$ cat src/rtl/ext_mem_pkg.sv
// Shared types and helpers for the external-memory controller.
package ext_mem_pkg;

   localparam int CTR_W = 3;

   typedef enum logic [2:0] {
      ST_IDLE  = 3'd0,
      ST_WAIT  = 3'd1,
      ST_ISSUE = 3'd2,
      ST_DATA  = 3'd3,
      ST_RESP  = 3'd4,
      ST_ERR   = 3'd5
   } state_t;

   // Byte offset from the SRAM base is in range when below words*4; widened so large depths do not wrap.
   function automatic logic addr_in_range(input logic [31:0] off, input logic [31:0] words);
      return {2'b00, off} < {words, 2'b00};
   endfunction

endpackage

$ cat src/rtl/ext_mem_cycle_ctr.sv
// Loadable down-counter with a done flag; times both the wait-state and read-latency phases.
module ext_mem_cycle_ctr
   import ext_mem_pkg::*;
(
   input  logic             clk,
   input  logic             reset,
   input  logic             load,
   input  logic [CTR_W-1:0] load_val,
   input  logic             dec,
   output logic             done
);

   logic [CTR_W-1:0] count;

   always_ff @(posedge clk) begin
      if (reset) begin
         count <= '0;
      end else if (load) begin
         count <= load_val;
      end else if (dec && (count != '0)) begin
         count <= count - CTR_W'(1);
      end
   end

   assign done = (count == '0);

endmodule

$ cat src/rtl/ext_mem_ctrl.sv
// Services the core's external memory stream from a synchronous word-wide SRAM,
// inserting wait states and read latency, and flagging out-of-range or illegal accesses.
module ext_mem_ctrl
   import ext_mem_pkg::*;
#(
   parameter logic [31:0] BASE_ADDR    = 32'h8000_0000,
   parameter int          MEM_WORDS    = 16384,
   parameter int          ADDR_W       = $clog2(MEM_WORDS),
   parameter int          WAIT_STATES  = 0,
   parameter int          READ_LATENCY = 1
) (
   input  logic              clk,
   input  logic              reset,
   input  logic              ext_valid,
   input  logic              ext_instruction,
   input  logic [31:0]       ext_address,
   input  logic [31:0]       ext_write_data,
   input  logic [3:0]        ext_write_strobe,
   output logic              ext_ready,
   output logic [31:0]       ext_read_data,
   output logic              bus_err,
   output logic              sram_en,
   output logic [3:0]        sram_we,
   output logic [ADDR_W-1:0] sram_addr,
   output logic [31:0]       sram_wdata,
   input  logic [31:0]       sram_rdata
);

   // Handshake: the core raises ext_valid and holds it with its fields until ext_ready;
   // a request is taken only in IDLE, and ext_ready pulses for exactly one cycle per accepted request.

   localparam logic [CTR_W-1:0] WAIT_LOAD = CTR_W'((WAIT_STATES > 0) ? WAIT_STATES - 1 : 0);
   localparam logic [CTR_W-1:0] DATA_LOAD = CTR_W'(READ_LATENCY - 1);

   state_t            state;
   logic [ADDR_W-1:0] addr_q;
   logic [31:0]       wdata_q;
   logic [3:0]        strb_q;
   logic [31:0]       rdata_q;
   logic [31:0]       off;
   logic              accept_err;
   logic              ctr_load;
   logic              ctr_dec;
   logic              ctr_done;
   logic [CTR_W-1:0]  ctr_val;

   assign off           = ext_address - BASE_ADDR;
   assign accept_err    = !addr_in_range(off, 32'(MEM_WORDS)) ||
                          (ext_instruction && (ext_write_strobe != 4'b0));
   assign ext_read_data = rdata_q;

   always_comb begin
      ctr_load = 1'b0;
      ctr_val  = '0;
      ctr_dec  = 1'b0;
      case (state)
         ST_IDLE: begin
            ctr_load = ext_valid;
            ctr_val  = WAIT_LOAD;
         end
         ST_ISSUE: begin
            ctr_load = 1'b1;
            ctr_val  = DATA_LOAD;
         end
         ST_WAIT, ST_DATA: ctr_dec = !ctr_done;
         default: ;
      endcase
   end

   ext_mem_cycle_ctr u_ctr (
      .clk      (clk),
      .reset    (reset),
      .load     (ctr_load),
      .load_val (ctr_val),
      .dec      (ctr_dec),
      .done     (ctr_done)
   );

   // Outputs are registered alongside the state, so each pulse lines up with the state it belongs to.
   always_ff @(posedge clk) begin
      if (reset) begin
         state      <= ST_IDLE;
         addr_q     <= '0;
         wdata_q    <= '0;
         strb_q     <= '0;
         rdata_q    <= '0;
         ext_ready  <= 1'b0;
         bus_err    <= 1'b0;
         sram_en    <= 1'b0;
         sram_we    <= 4'b0;
         sram_addr  <= '0;
         sram_wdata <= '0;
      end else begin
         ext_ready <= 1'b0;
         bus_err   <= 1'b0;
         sram_en   <= 1'b0;
         sram_we   <= 4'b0;
         case (state)
            ST_IDLE: begin
               if (ext_valid) begin
                  addr_q  <= off[ADDR_W+1:2];
                  wdata_q <= ext_write_data;
                  strb_q  <= ext_write_strobe;
                  if (accept_err) begin
                     state     <= ST_ERR;
                     ext_ready <= 1'b1;
                     bus_err   <= 1'b1;
                     rdata_q   <= '0;
                  end else if (WAIT_STATES > 0) begin
                     state <= ST_WAIT;
                  end else begin
                     state      <= ST_ISSUE;
                     sram_en    <= 1'b1;
                     sram_we    <= ext_write_strobe;
                     sram_addr  <= off[ADDR_W+1:2];
                     sram_wdata <= ext_write_data;
                  end
               end
            end
            ST_WAIT: begin
               if (ctr_done) begin
                  state      <= ST_ISSUE;
                  sram_en    <= 1'b1;
                  sram_we    <= strb_q;
                  sram_addr  <= addr_q;
                  sram_wdata <= wdata_q;
               end
            end
            ST_ISSUE: begin
               if (strb_q != 4'b0) begin
                  state     <= ST_RESP;
                  ext_ready <= 1'b1;
               end else begin
                  state <= ST_DATA;
               end
            end
            ST_DATA: begin
               if (ctr_done) begin
                  rdata_q   <= sram_rdata;
                  state     <= ST_RESP;
                  ext_ready <= 1'b1;
               end
            end
            default: state <= ST_IDLE;
         endcase
      end
   end

endmodule

$ cat config.mk
export PLATFORM = ihp-sg13g2
export DESIGN_NAME = ext_mem_ctrl
export DESIGN_NICKNAME = d
export VERILOG_FILES = /design/src/rtl/ext_mem_pkg.sv /design/src/rtl/ext_mem_cycle_ctr.sv /design/src/rtl/ext_mem_ctrl.sv
export SDC_FILE = /design/constraint.sdc
export NUM_CORES = 1
export LEC_CHECK = 0
export BUFFER_PORTS_ARGS = -buffer_cell sg13g2_buf_2
export CORE_MARGIN = 20
export CORE_UTILIZATION = 35
export DETAILED_ROUTE_END_ITERATION = 7
export GPL_ROUTABILITY_DRIVEN = 0
export PLACE_DENSITY = 0.59
export SYNTH_ARGS = -nofsm -noshare
export SYNTH_HDL_FRONTEND = slang
export SYNTH_SLANG_ARGS = --single-unit
$ cat constraint.sdc
create_clock -name clk -period 1.6 [get_ports clk]
set_input_delay 0.32 -clock clk [delete_from_list [all_inputs] [get_ports clk]]
set_output_delay 0.32 -clock clk [all_outputs]
set_load 0.01 [all_outputs]
==> flow_summary.html, run 1 <==
<table>
<tr><th>Metric</th><th>Value</th></tr>
<tr><th colspan="2">Yosys</th></tr>
<tr><td>Synthesized area per cell</td><td>about 17 um2</td></tr>
<tr><td>Most instantiated flip-flop cell in the synthesis netlist</td><td>sg13g2_dfrbpq_1</td></tr>
<tr><td>Unique masters post-synth</td><td>28</td></tr>
<tr><td>Synth top area cells</td><td>sg13g2_dfrbpq_1 56%, sg13g2_nor3_1 6.9%, sg13g2_nand3b_1 6.7%</td></tr>
<tr><td>Top cells by instance count after synthesis</td><td>141 x sg13g2_dfrbpq_1, 107 x sg13g2_nand2_1, 95 x sg13g2_nor3_1</td></tr>
<tr><td>Mapped Area</td><td>0.01243 mm2</td></tr>
<tr><td>Number of warnings reported in the yosys synthesis log</td><td>1</td></tr>
<tr><td>Cell with the most instances after synthesis</td><td>sg13g2_dfrbpq_1</td></tr>
<tr><td>Yosys top cell area share</td><td>55.59%</td></tr>
<tr><td>Count of state elements after synthesis</td><td>141</td></tr>
<tr><td>Fraction of the yosys area taken by sequential cells</td><td>around 56%</td></tr>
<tr><td>Cell count after synthesis</td><td>719</td></tr>
<tr><td>Cell accounting for the most synthesized area</td><td>sg13g2_dfrbpq_1</td></tr>
<tr><th colspan="2">Global route</th></tr>
<tr><td>Overflow left after global routing</td><td>0</td></tr>
<tr><td>First-pass GRT wire length</td><td>about 43000 um</td></tr>
<tr><td>Via count of the first global-routing pass</td><td>6576</td></tr>
<tr><td>Number of antenna violations at the first check in global routing</td><td>0</td></tr>
<tr><td>Maximum number of pins on one net before global-route repair</td><td>17</td></tr>
<tr><td>Global-route total usage across every layer</td><td>7.172%</td></tr>
<tr><th colspan="2">Cells and area</th></tr>
<tr><td>Filler Cell Count</td><td>2073</td></tr>
<tr><td>Post-layout instance area</td><td>0.01712 mm2</td></tr>
<tr><td>Fraction of final layout cells sized beyond drive strength 1</td><td>24.13%</td></tr>
<tr><td>Final net count</td><td>1237</td></tr>
<tr><td>Layout Area Growth over Synthesis</td><td>37.79%</td></tr>
<tr><td>Final Core Density</td><td>49.13%</td></tr>
<tr><td>Diodes inserted</td><td>0</td></tr>
<tr><td>Non-filler instance count after layout</td><td>1144</td></tr>
<tr><th colspan="2">Routing</th></tr>
<tr><td>Via-to-Cell Ratio</td><td>5.345</td></tr>
<tr><td>1st-pass router iterations</td><td>4</td></tr>
<tr><td>Drt wl/cell</td><td>roughly 25 um</td></tr>
<tr><td>Antenna-violating nets left</td><td>0</td></tr>
<tr><td>DRT iter0 DRCs</td><td>245</td></tr>
<tr><td>Via total after detailed routing</td><td>6115</td></tr>
<tr><td>DRC</td><td>0</td></tr>
<tr><td>Total Routed Length</td><td>28210 um</td></tr>
<tr><th colspan="2">Outcome</th></tr>
<tr><td>Run status</td><td>finished with violations</td></tr>
<tr><td>Failing checks</td><td>fanout limit</td></tr>
<tr><th colspan="2">Timing</th></tr>
<tr><td>Clock period minus final worst setup slack</td><td>1.393 ns</td></tr>
<tr><td>Max_slew headroom</td><td>79.87%</td></tr>
<tr><td>Actual transition at the worst max-transition pin</td><td>0.5047 ns</td></tr>
<tr><td>Finish-stage setup viols</td><td>0</td></tr>
<tr><td>Maximum achievable frequency</td><td>~720 MHz</td></tr>
<tr><td>Ratio of final minimum period to clock period</td><td>87.06%</td></tr>
<tr><td>Number of max-fanout violations in the final report</td><td>1</td></tr>
<tr><td>Unrepaired setup endpoints after global routing</td><td>false</td></tr>
<tr><td>Final Hold Slack</td><td>between 0.1 and 0.15 ns</td></tr>
<tr><td>Max-slew violations</td><td>0</td></tr>
<tr><td>Hold violation total from the final report</td><td>0</td></tr>
<tr><td>Worst Clk Skew</td><td>0.006402 ns</td></tr>
<tr><th colspan="2">Pwr</th></tr>
<tr><td>Relative contribution of combinational cells to total power</td><td>23.3%</td></tr>
<tr><td>Leakage power</td><td>approximately 1200 nW</td></tr>
<tr><td>Relative contribution of the clock network to total power</td><td>31.0%</td></tr>
<tr><td>Internal</td><td>10.32 mW</td></tr>
<tr><td>Peak ir drop on the vdd network</td><td>0.01823 V</td></tr>
<tr><td>Sw frac</td><td>roughly 25%</td></tr>
<tr><td>Power density relative to cell area</td><td>802.2 mW/mm2</td></tr>
<tr><td>Total net switching power</td><td>3.419 mW</td></tr>
<tr><td>Power, Total</td><td>13.74 mW</td></tr>
<tr><td>Sequential share of power</td><td>45.7%</td></tr>
<tr><th colspan="2">Flow run</th></tr>
<tr><td>Max-capacitance violation count</td><td>0</td></tr>
<tr><th colspan="2">Floorplanning</th></tr>
<tr><td>Count of boundary I/O pins</td><td>189</td></tr>
<tr><td>Placement row count</td><td>49</td></tr>
<tr><td>Die footprint</td><td>between 0.05 and 0.06 mm2</td></tr>
<tr><td>Count of inserted tapcells</td><td>0</td></tr>
<tr><td>Standard cell core area</td><td>0.03485 mm2</td></tr>
<tr><td>Initial core utilization</td><td>35.66%</td></tr>
<tr><td>Die Wd</td><td>228.4 um</td></tr>
<tr><td>Height of the die</td><td>approximately 230 um</td></tr>
<tr><th colspan="2">Setup path</th></tr>
<tr><td>Critical path launch point type</td><td>flop</td></tr>
<tr><td>Critical path type</td><td>reg -&gt; reg</td></tr>
<tr><td>Critical Path Stages</td><td>8</td></tr>
<tr><td>R2r startpoint</td><td>state[2]</td></tr>
<tr><td>Buffers plus inverters on the worst setup path</td><td>3</td></tr>
<tr><td>Worst reg2reg endpoint</td><td>sram_addr[13]</td></tr>
<tr><td>Cell with the largest stage delay on the worst path</td><td>sg13g2_dfrbpq_1</td></tr>
<tr><td>Setup slack of the worst register-to-register path</td><td>0.21 ns</td></tr>
<tr><td>Number of cell instances on the worst register-to-register path</td><td>8</td></tr>
<tr><td>Max stage delay on crit path</td><td>approximately 0.22 ns</td></tr>
<tr><td>Startpoint of the worst setup timing path</td><td>state[2]</td></tr>
<tr><td>Most frequent cell on the critical path</td><td>sg13g2_buf_1</td></tr>
<tr><td>Setup crit end</td><td>sram_addr[13]</td></tr>
<tr><td>Type of element capturing the critical path</td><td>flop</td></tr>
<tr><td>Worst-path fanout max</td><td>8</td></tr>
<tr><td>Worst EP required</td><td>approximately 1.8 ns</td></tr>
<tr><td>CP arrival</td><td>about 1.6 ns</td></tr>
<tr><td>Worst path cell trace</td><td>nand2b_2 -&gt; nor2_2 -&gt; buf_2 -&gt; buf_1 -&gt; buf_1 -&gt; nor2b_1 -&gt; a221oi_1 -&gt; nor3_1</td></tr>
<tr><td>Top cell family by delay on the critical path</td><td>buffers and inverters</td></tr>
<tr><th colspan="2">Placed design</th></tr>
<tr><td>Count of input and output buffers</td><td>186</td></tr>
<tr><td>Cell area reported after detailed placement</td><td>~0.016 mm2</td></tr>
<tr><td>Cell total after placement</td><td>1080</td></tr>
<tr><td>Placed wire-length estimate</td><td>between 20000 and 25000 um</td></tr>
<tr><th colspan="2">Clocking</th></tr>
<tr><td>H-tree depth reported by CTS</td><td>5</td></tr>
<tr><td>Clock root buffer</td><td>sg13g2_buf_8</td></tr>
<tr><td>Max Buffers Root-to-Sink</td><td>3</td></tr>
<tr><td>Hold buffers post-CTS</td><td>0</td></tr>
<tr><td>Number of sinks on the clock net</td><td>141</td></tr>
<tr><td>Clock input transition at the sequential cells of the worst setup and hold paths</td><td>0.03 ns</td></tr>
<tr><td>TritonCTS clock tree</td><td>built</td></tr>
<tr><td>Source-to-sink clock delay at the later pin of the worst-skew pair</td><td>0.37 ns</td></tr>
<tr><td>Clock buffers created by TritonCTS</td><td>49</td></tr>
<tr><th colspan="2">Min path</th></tr>
<tr><td>Worst hold path cell count</td><td>3</td></tr>
<tr><td>Type of the worst min-delay path</td><td>in -&gt; reg</td></tr>
</table>
[state kept, by name (all words and copies together) (netlist names), 4 cells and up]
name and count:
addr_q 14, ext_read_data 32, sram_addr 14, sram_wdata 32
sram_we 4, strb_q 4, wdata_q 32
[kinds of logic after synthesis]
kind of cell | share of synthesized area [%]
muxes | 0.1460
other | 0.05840
buffers and inverters | 5.271
and+or+nand+nor | 26.19
AOI/OAI and AO/OA | 12.75
DFF | 55.59
[power groups by stage]
| stage | Sequential (mW) | Combinational, mW | Clock [mW] |
|---|---|---|---|
| 3_3_place_gp | 6.31 | 3.19 | 0 |
| 3_5_place_dp | 6.32 | 3.22 | 0 |
| 4_1_cts | 6.28 | 3.23 | 4.34 |
| 6_report | 6.27 | 3.20 | 4.26 |
| 2_1_floorplan | 6.35 | 1.87 | 0 |
| 5_1_grt | 6.34 | 3.60 | 4.51 |
[cells in the final DEF (no fill, tap or decap), drive strengths merged]
master | netlist | final
buf | 78 | 350
dfrbpq | 141 | 141
tiehi | 1 | 141
nand2 | 107 | 107
nor3 | 97 | 97
nand3b | 66 | 66
a21oi | 58 | 58
nor2b | 48 | 48
a221oi | 48 | 48
o21ai | 35 | 35
inv | 4 | 17
nor2 | 11 | 11
nor4 | 5 | 5
a22oi | 4 | 4
nand2b | 4 | 4
or2 | 3 | 3
nand3 | 2 | 2
or4 | 2 | 2
and2 | 2 | 2
nand4 | 1 | 1
and3 | 1 | 1
mux2 | 1 | 1
[worst register-to-register path: cells and delay by family (launching register included)]
kind	cells	stage delay (ns)
compound gates	1	0.14
buf+inv	3	0.50
flops	1	0.22
simple gates	4	0.42
[through the flow]
stage / setup WS, ns / setup TNS, ns
detailed placement: -0.05020 / -1.102
global placement: -0.04178 / -0.6788
CTS: 0.007847 / 0
floorplan: 0.2787 / 0
finish: 0.2070 / 0
global route: 0.005860 / 0
[worst min path at each step]
stage / startpoint / to / slack [ns]
after floorplan: addr_q[0] / addr_q[0] / 0.28
final: sram_rdata[3] / ext_read_data[3] / 0.12
after global placement: addr_q[4] / addr_q[4] / 0.29
after CTS: ext_write_data[2] / wdata_q[2] / 0.08
after global routing: ext_write_data[4] / wdata_q[4] / 0.09
after detailed placement: wdata_q[14] / wdata_q[14] / 0.29
[routing by layer]
metal,share of wire (%),track usage (%),vias to the layer above,routed length [um]
Metal5,0,0,-,0
Metal4,1.4,0.06771,0,397
Metal3,48,12.54,66,13580
Metal2,50,16.46,2685,14230
Metal1,-,-,3364,-
[area by class of cell]
type / instances / area [um2] / share of cell area, %
inverters: 4 / 21.77 / 0.1272
repair buffers: 301 / 2736 / 15.98
clock buffers: 49 / 1504 / 8.785
multi-input cells: 495 / 4859 / 28.38
clock inverters: 13 / 70.76 / 0.4133
tie cells: 141 / 1023 / 5.976
flip-flops and latches: 141 / 6907 / 40.34
[repair_timing]
action | in CTS | in global routing
setup buffers | 0 | 2
gates resized for setup | 0 | 1
setup endpoints to repair | 0 | 19
(Power assumes the default switching activity.)
==> inputs of run 2 (changes only) <==
REMOVE_ABC_BUFFERS = 1   (was default)
==> run 2 against run 1 <==
- the run still ends with fanout limit unresolved
- global-route usage grew 0.20 points
- final cell count grew 0.52%
- sequential share of layout area shrank 0.068 points
- largest power group unchanged
- highest routed layer unchanged
==> flow_summary.html, run 2 (synthesized netlist as in run 1, its figures left out) <==
<table>
<tr><th>Metric</th><th>Value</th></tr>
<tr><th colspan="2">Setup path</th></tr>
<tr><td>Critical path type</td><td>reg -&gt; reg</td></tr>
<tr><td>Worst path cell trace</td><td>nand2b_2 -&gt; nor2_2 -&gt; buf_2 -&gt; buf_2 -&gt; buf_2 -&gt; buf_1 -&gt; nor2b_1 -&gt; a221oi_1 -&gt; nor3_1</td></tr>
<tr><td>Max stage delay on crit path</td><td>0.23 ns</td></tr>
<tr><td>Cell with the largest stage delay on the worst path</td><td>sg13g2_dfrbpq_1</td></tr>
<tr><td>Number of cell instances on the worst register-to-register path</td><td>9</td></tr>
<tr><td>Worst reg2reg endpoint</td><td>sram_wdata[18]</td></tr>
<tr><td>Most frequent cell on the critical path</td><td>sg13g2_buf_2</td></tr>
<tr><td>Critical path launch point type</td><td>flop</td></tr>
<tr><td>CP arrival</td><td>1.65 ns</td></tr>
<tr><td>R2r startpoint</td><td>state[2]</td></tr>
<tr><td>Worst-path fanout max</td><td>8</td></tr>
<tr><td>Type of element capturing the critical path</td><td>flop</td></tr>
<tr><td>Worst EP required</td><td>around 1.9 ns</td></tr>
<tr><td>Setup slack of the worst register-to-register path</td><td>0.20 ns</td></tr>
<tr><th colspan="2">Clocking</th></tr>
<tr><td>Hold buffers post-CTS</td><td>0</td></tr>
<tr><td>Max Buffers Root-to-Sink</td><td>3</td></tr>
<tr><td>Clock buffers created by TritonCTS</td><td>49</td></tr>
<tr><td>Post-CTS repair timing setup buffer count</td><td>0</td></tr>
<tr><td>Clock input transition at the sequential cells of the worst setup and hold paths</td><td>roughly 0.030 ns</td></tr>
<tr><td>Source-to-sink clock delay at the later pin of the worst-skew pair</td><td>about 0.37 ns</td></tr>
<tr><td>H-tree depth reported by CTS</td><td>5</td></tr>
<tr><td>Number of gates resized after CTS</td><td>0</td></tr>
<tr><td>Number of sinks on the clock net</td><td>141</td></tr>
<tr><td>Clock root buffer</td><td>sg13g2_buf_8</td></tr>
<tr><td>TritonCTS clock tree</td><td>built</td></tr>
<tr><th colspan="2">Flow run</th></tr>
<tr><td>Max-capacitance violation count</td><td>0</td></tr>
<tr><th colspan="2">Timing</th></tr>
<tr><td>Unrepaired setup endpoints after global routing</td><td>false</td></tr>
<tr><td>Clock period minus final worst setup slack</td><td>1.400 ns</td></tr>
<tr><td>Finish-stage setup viols</td><td>0</td></tr>
<tr><td>Actual transition at the worst max-transition pin</td><td>0.3127 ns</td></tr>
<tr><td>Hold violation total from the final report</td><td>0</td></tr>
<tr><td>Max_slew headroom</td><td>87.53%</td></tr>
<tr><td>Max-slew violations</td><td>0</td></tr>
<tr><td>Worst Clk Skew</td><td>0.004653 ns</td></tr>
<tr><td>Ratio of final minimum period to clock period</td><td>87.49%</td></tr>
<tr><td>Number of max-fanout violations in the final report</td><td>1</td></tr>
<tr><td>Maximum achievable frequency</td><td>714.4 MHz</td></tr>
<tr><td>Total negative setup slack</td><td>0 ns</td></tr>
<tr><th colspan="2">Cells and area</th></tr>
<tr><td>Reg area</td><td>0.006907 mm2</td></tr>
<tr><td>Most used cells in the layout excluding fill and tap cells</td><td>205 x sg13g2_buf_2, 141 x sg13g2_dfrbpq_1, 141 x sg13g2_tiehi, 107 x sg13g2_nand2_1, 95 x sg13g2_nor3_1</td></tr>
<tr><td>Diodes inserted</td><td>0</td></tr>
<tr><td>Post-layout instance area</td><td>between 0.015 and 0.02 mm2</td></tr>
<tr><td>Multi-input logic area</td><td>between 0.004 and 0.005 mm2</td></tr>
<tr><td>Fraction of final layout cells sized beyond drive strength 1</td><td>about a quarter</td></tr>
<tr><td>Layout Area Growth over Synthesis</td><td>38.02%</td></tr>
<tr><td>Non-filler instance count after layout</td><td>around 1200</td></tr>
<tr><td>Filler Cell Count</td><td>~2100</td></tr>
<tr><td>Leading cell type in the layout, fill and taps excluded</td><td>sg13g2_buf_2</td></tr>
<tr><td>Final net count</td><td>1243</td></tr>
<tr><th colspan="2">Floorplanning</th></tr>
<tr><td>Standard cell core area</td><td>0.03485 mm2</td></tr>
<tr><td>Die footprint</td><td>~0.052 mm2</td></tr>
<tr><td>Placement row count</td><td>49</td></tr>
<tr><td>Die Wd</td><td>~230 um</td></tr>
<tr><td>Count of inserted tapcells</td><td>0</td></tr>
<tr><td>Height of the die</td><td>228.4 um</td></tr>
<tr><td>Count of boundary I/O pins</td><td>189</td></tr>
<tr><td>Initial core utilization</td><td>between 30% and 40%</td></tr>
<tr><th colspan="2">Placed design</th></tr>
<tr><td>Cell area reported after detailed placement</td><td>0.01556 mm2</td></tr>
<tr><td>Cell total after placement</td><td>~1100</td></tr>
<tr><td>Count of input and output buffers</td><td>186</td></tr>
<tr><td>Placed wire-length estimate</td><td>22770 um</td></tr>
<tr><th colspan="2">Pwr</th></tr>
<tr><td>Power density relative to cell area</td><td>804.3 mW/mm2</td></tr>
<tr><td>Peak ir drop on the vdd network</td><td>0.01142 V</td></tr>
<tr><td>Leakage power</td><td>1194 nW</td></tr>
<tr><td>Power, Total</td><td>13.79 mW</td></tr>
<tr><th colspan="2">Outcome</th></tr>
<tr><td>Run status</td><td>finished with violations</td></tr>
<tr><td>Failing checks</td><td>fanout limit</td></tr>
<tr><th colspan="2">Min path</th></tr>
<tr><td>Type of the worst min-delay path</td><td>in -&gt; reg</td></tr>
<tr><td>Hold Path Origin</td><td>sram_rdata[31]</td></tr>
<tr><td>Endpoint of the worst hold-timing path</td><td>ext_read_data[31]</td></tr>
<tr><td>Worst hold path cell count</td><td>3</td></tr>
<tr><th colspan="2">Routing</th></tr>
<tr><td>Drt wl/cell</td><td>25.23 um</td></tr>
<tr><td>Total Routed Length</td><td>29020 um</td></tr>
<tr><td>Via total after detailed routing</td><td>6186</td></tr>
<tr><td>Via-to-Cell Ratio</td><td>5.379</td></tr>
<tr><td>Antenna-violating nets left</td><td>0</td></tr>
<tr><td>DRT iter0 DRCs</td><td>slightly below 300</td></tr>
<tr><td>1st-pass router iterations</td><td>4</td></tr>
<tr><td>DRC</td><td>0</td></tr>
<tr><th colspan="2">Global route</th></tr>
<tr><td>Number of antenna violations at the first check in global routing</td><td>0</td></tr>
<tr><td>Maximum number of pins on one net before global-route repair</td><td>17</td></tr>
<tr><td>Overflow left after global routing</td><td>0</td></tr>
<tr><td>Global-route total usage across every layer</td><td>7.373%</td></tr>
<tr><td>First-pass GRT wire length</td><td>44370 um</td></tr>
<tr><td>Via count of the first global-routing pass</td><td>6506</td></tr>
</table>
[run 2: stage by stage]
step	worst slack (ns)	hold slack, ns	utilization [%]
2_1_floorplan	-2.044	0.2717	-
3_3_place_gp	0.01265	0.2864	44.65
3_5_place_dp	-0.02228	0.2905	44.65
4_1_cts	0.1578	0.09316	49.17
5_1_grt	0.07059	0.08430	49.21
6_report	0.2002	0.1179	49.21
[run 2: worst max-delay path by stage]
stage | to | from | slack [ns]
floorplan | sram_we[0] | ext_valid | -2.04
finish | sram_wdata[18] | state[2] | 0.20
CTS | sram_wdata[7] | state[2] | 0.16
global route | sram_addr[8] | state[2] | 0.07
global placement | ext_read_data[14] | ext_valid | 0.01
detailed placement | ext_read_data[14] | ext_valid | -0.02
[run 2: layout make-up]
type / instances / area share (%)
Sequential cell: 141 / 40.27
Multi-Input combinational cell: 495 / 28.32
Timing Repair Buffer: 307 / 16.13
Clock buffer: 49 / 8.770
Tie cell: 141 / 5.966
Clock inverter: 13 / 0.4126
Inverter: 4 / 0.1269
[run 2: report_power, final]
| group | internal (mW) | switching, mW |
|---|---|---|
| registers | 5.98 | 0.294 |
| logic | 1.39 | 1.85 |
| clock network | 2.99 | 1.29 |
| total | 10.4 | 3.44 |
[run 2: metal layers]
| layer | GRT usage (%) | wire length [um] |
|---|---|---|
| Metal2 | 18.33 | 15630 |
| Metal3 | 11.85 | 12840 |
| Metal4 | 0 | 547 |
| Metal5 | 0 | 0 |
[run 2: worst max-delay path: cells and delay by family, from the launching register on]
kind	cells	cell delay, ns
AOI/OAI and AO/OA	1	0.12
buffers and inverters	4	0.49
DFF	1	0.23
and+or+nand+nor	4	0.43
==> inputs of run 3 (changes only) <==
--- a/config.mk
+++ b/config.mk
@@ -12,3 +12,3 @@
 export GPL_ROUTABILITY_DRIVEN = 0
-export PLACE_DENSITY = 0.59
+export PLACE_DENSITY = 0.68
 export REMOVE_ABC_BUFFERS = 1
==> constraint.sdc (replaced) <==
create_clock -name clk -period 1.6 [get_ports clk]
set_input_delay 0.24 -clock clk [delete_from_list [all_inputs] [get_ports clk]]
set_output_delay 0.24 -clock clk [all_outputs]
set_load 0.01 [all_outputs]
==> run 3 against run 2 <==
- register-to-register slack about the same
- clock power barely moved
- wire length down 0.59%
- largest power group unchanged
- critical path type unchanged
- clock skew is 0.00064 ns higher
- clock-buffer cell count unchanged
- the run still ends with fanout limit unresolved
==> flow_summary.html, run 3 (synthesized netlist as in run 1, its figures left out) <==
<table>
<tr><th>Metric</th><th>Value</th></tr>
<tr><th colspan="2">Pwr</th></tr>
<tr><td>Power density relative to cell area</td><td>806.9 mW/mm2</td></tr>
<tr><td>Sequential share of power</td><td>between 40% and 50%</td></tr>
<tr><td>Internal</td><td>10.32 mW</td></tr>
<tr><td>Relative contribution of the clock network to total power</td><td>31.1%</td></tr>
<tr><td>Leakage power</td><td>1205 nW</td></tr>
<tr><td>Sw frac</td><td>25.13%</td></tr>
<tr><td>Peak ir drop on the vdd network</td><td>0.008809 V</td></tr>
<tr><td>Relative contribution of combinational cells to total power</td><td>between 20% and 30%</td></tr>
<tr><td>Total net switching power</td><td>about 3.5 mW</td></tr>
<tr><th colspan="2">Min path</th></tr>
<tr><td>Type of the worst min-delay path</td><td>in -&gt; reg</td></tr>
<tr><th colspan="2">Clocking</th></tr>
<tr><td>Clock root buffer</td><td>sg13g2_buf_8</td></tr>
<tr><td>Clock input transition at the sequential cells of the worst setup and hold paths</td><td>0.03 ns</td></tr>
<tr><td>Number of gates resized after CTS</td><td>0</td></tr>
<tr><td>H-tree depth reported by CTS</td><td>5</td></tr>
<tr><td>Hold buffers post-CTS</td><td>0</td></tr>
<tr><td>Source-to-sink clock delay at the later pin of the worst-skew pair</td><td>0.37 ns</td></tr>
<tr><td>Max Buffers Root-to-Sink</td><td>3</td></tr>
<tr><td>Number of sinks on the clock net</td><td>141</td></tr>
<tr><td>Post-CTS repair timing setup buffer count</td><td>0</td></tr>
<tr><td>TritonCTS clock tree</td><td>built</td></tr>
<tr><td>Clock buffers created by TritonCTS</td><td>a little under 50</td></tr>
<tr><th colspan="2">Global route</th></tr>
<tr><td>Maximum number of pins on one net before global-route repair</td><td>17</td></tr>
<tr><td>Overflow left after global routing</td><td>0</td></tr>
<tr><td>Global-route total usage across every layer</td><td>7.362%</td></tr>
<tr><td>Number of antenna violations at the first check in global routing</td><td>0</td></tr>
<tr><td>Via count of the first global-routing pass</td><td>6544</td></tr>
<tr><td>First-pass GRT wire length</td><td>44010 um</td></tr>
<tr><th colspan="2">Routing</th></tr>
<tr><td>DRT iter0 DRCs</td><td>around 370</td></tr>
<tr><td>Total Routed Length</td><td>roughly 29000 um</td></tr>
<tr><td>DRC</td><td>0</td></tr>
<tr><td>Via total after detailed routing</td><td>6103</td></tr>
<tr><td>Drt wl/cell</td><td>25.13 um</td></tr>
<tr><td>Antenna-violating nets left</td><td>0</td></tr>
<tr><td>1st-pass router iterations</td><td>5</td></tr>
<tr><td>Via-to-Cell Ratio</td><td>5.316</td></tr>
<tr><th colspan="2">Setup path</th></tr>
<tr><td>Cell with the largest stage delay on the worst path</td><td>sg13g2_dfrbpq_1</td></tr>
<tr><td>Critical path launch point type</td><td>flop</td></tr>
<tr><td>Worst-path fanout max</td><td>8</td></tr>
<tr><td>Type of element capturing the critical path</td><td>flop</td></tr>
<tr><td>Critical path type</td><td>reg -&gt; reg</td></tr>
<tr><td>Most frequent cell on the critical path</td><td>sg13g2_buf_1</td></tr>
<tr><td>Worst path cell trace</td><td>nor2_2 -&gt; nand2_1 -&gt; buf_1 -&gt; buf_1 -&gt; buf_1 -&gt; nand2_1 -&gt; a21oi_1</td></tr>
<tr><td>Max stage delay on crit path</td><td>0.25 ns</td></tr>
<tr><td>Worst EP required</td><td>1.84 ns</td></tr>
<tr><td>CP arrival</td><td>1.63 ns</td></tr>
<tr><th colspan="2">Timing</th></tr>
<tr><td>Max-slew violations</td><td>0</td></tr>
<tr><td>Ratio of final minimum period to clock period</td><td>86.95%</td></tr>
<tr><td>Actual transition at the worst max-transition pin</td><td>0.3739 ns</td></tr>
<tr><td>Slack of the critical path</td><td>0.2088 ns</td></tr>
<tr><td>Clock period minus final worst setup slack</td><td>1.391 ns</td></tr>
<tr><td>Max_slew headroom</td><td>approximately 85%</td></tr>
<tr><td>Number of max-fanout violations in the final report</td><td>1</td></tr>
<tr><td>Maximum achievable frequency</td><td>718.8 MHz</td></tr>
<tr><td>Unrepaired setup endpoints after global routing</td><td>false</td></tr>
<tr><td>Finish-stage setup viols</td><td>0</td></tr>
<tr><td>Worst Clk Skew</td><td>0.005291 ns</td></tr>
<tr><td>Hold violation total from the final report</td><td>0</td></tr>
<tr><th colspan="2">Floorplanning</th></tr>
<tr><td>Standard cell core area</td><td>approximately 0.035 mm2</td></tr>
<tr><td>Height of the die</td><td>between 200 and 250 um</td></tr>
<tr><td>Initial core utilization</td><td>35.66%</td></tr>
<tr><td>Die footprint</td><td>approximately 0.052 mm2</td></tr>
<tr><td>Die Wd</td><td>228.4 um</td></tr>
<tr><td>Count of inserted tapcells</td><td>0</td></tr>
<tr><td>Placement row count</td><td>49</td></tr>
<tr><td>Count of boundary I/O pins</td><td>approximately 190</td></tr>
<tr><th colspan="2">Cells and area</th></tr>
<tr><td>Leading cell type in the layout, fill and taps excluded</td><td>sg13g2_buf_2</td></tr>
<tr><td>Filler Cell Count</td><td>a little over 2000</td></tr>
<tr><td>Fraction of final layout cells sized beyond drive strength 1</td><td>23.43%</td></tr>
<tr><td>Layout Area Growth over Synthesis</td><td>37.49%</td></tr>
<tr><td>Final Core Density</td><td>49.03%</td></tr>
<tr><td>Post-layout instance area</td><td>0.01709 mm2</td></tr>
<tr><td>Most used cells in the layout excluding fill and tap cells</td><td>204 x sg13g2_buf_2, 141 x sg13g2_dfrbpq_1, 141 x sg13g2_tiehi, 107 x sg13g2_nand2_1, 95 x sg13g2_nor3_1</td></tr>
<tr><td>Diodes inserted</td><td>0</td></tr>
<tr><td>Non-filler instance count after layout</td><td>1148</td></tr>
<tr><td>Final net count</td><td>1241</td></tr>
<tr><th colspan="2">Placed design</th></tr>
<tr><td>Minimum setup slack after placement</td><td>~0.041 ns</td></tr>
<tr><td>Cell total after placement</td><td>between 1000 and 1500</td></tr>
<tr><td>Cell area reported after detailed placement</td><td>0.01551 mm2</td></tr>
<tr><td>Placed wire-length estimate</td><td>22630 um</td></tr>
<tr><td>Count of input and output buffers</td><td>approximately 190</td></tr>
<tr><th colspan="2">Outcome</th></tr>
<tr><td>Failing checks</td><td>fanout limit</td></tr>
<tr><td>Run status</td><td>finished with violations</td></tr>
<tr><th colspan="2">Flow run</th></tr>
<tr><td>Max-capacitance violation count</td><td>0</td></tr>
</table>
[run 3: changes by cell type in the layout (fill, tap and decap cells not counted)]
cell,change
sg13g2_buf_1,+2
sg13g2_buf_2,-1
sg13g2_buf_8,-3
[run 3: cell type report]
type	count	area, um2	share of cell area [%]
Multi-Input combinational cell	495	4857	28.43
Inverter	4	21.77	0.1274
Clock inverter	13	70.76	0.4141
Sequential cell	141	6907	40.43
Clock buffer	49	1504	8.803
Tie cell	141	1023	5.989
Timing Repair Buffer	305	2702	15.81
[run 3: power groups by stage]
stage	clock [mW]	combinational [mW]	sequential (mW)
2_1_floorplan	0	1.65	6.37
3_3_place_gp	0	3.21	6.29
3_5_place_dp	0	3.25	6.31
4_1_cts	4.37	3.27	6.27
5_1_grt	4.56	3.63	6.32
6_report	4.29	3.23	6.26
[run 3: stage by stage]
stage | total power, mW | TNS [ns] | hold slack (ns)
floorplan | 8.026 | -120.83 | 0.2717
detailed placement | 9.559 | 0 | 0.2895
global placement | 9.504 | 0 | 0.2836
CTS | 13.91 | 0 | 0.01237
finish | 13.79 | 0 | 0.04232
global route | 14.51 | 0 | 0.01221
[run 3: final timing paths]
check	depth (start not counted)	slack (ns)	start	to
max reg2reg	7	0.21	state[0]	wdata_q[27]
min reg2reg	2	0.30	wdata_q[10]	wdata_q[10]
max	7	0.21	state[0]	wdata_q[27]
min	3	0.04	sram_rdata[30]	ext_read_data[30]
[run 3: layer usage]
layer	routed length, um	part of all wire, %	vias to the layer above	global-route usage, %
Metal5	0	0	-	0
Metal2	15750	55	2665	18.14
Metal1	-	-	3375	-
Metal4	242	0.84	0	0
Metal3	12860	45	63	11.96
[run 3: critical path: cells and delay by family, from the launching register on]
kind / cells / cell delay, ns
compound gates: 1 / 0.09
buf+inv: 3 / 0.66
flops: 1 / 0.25
simple gates: 3 / 0.27
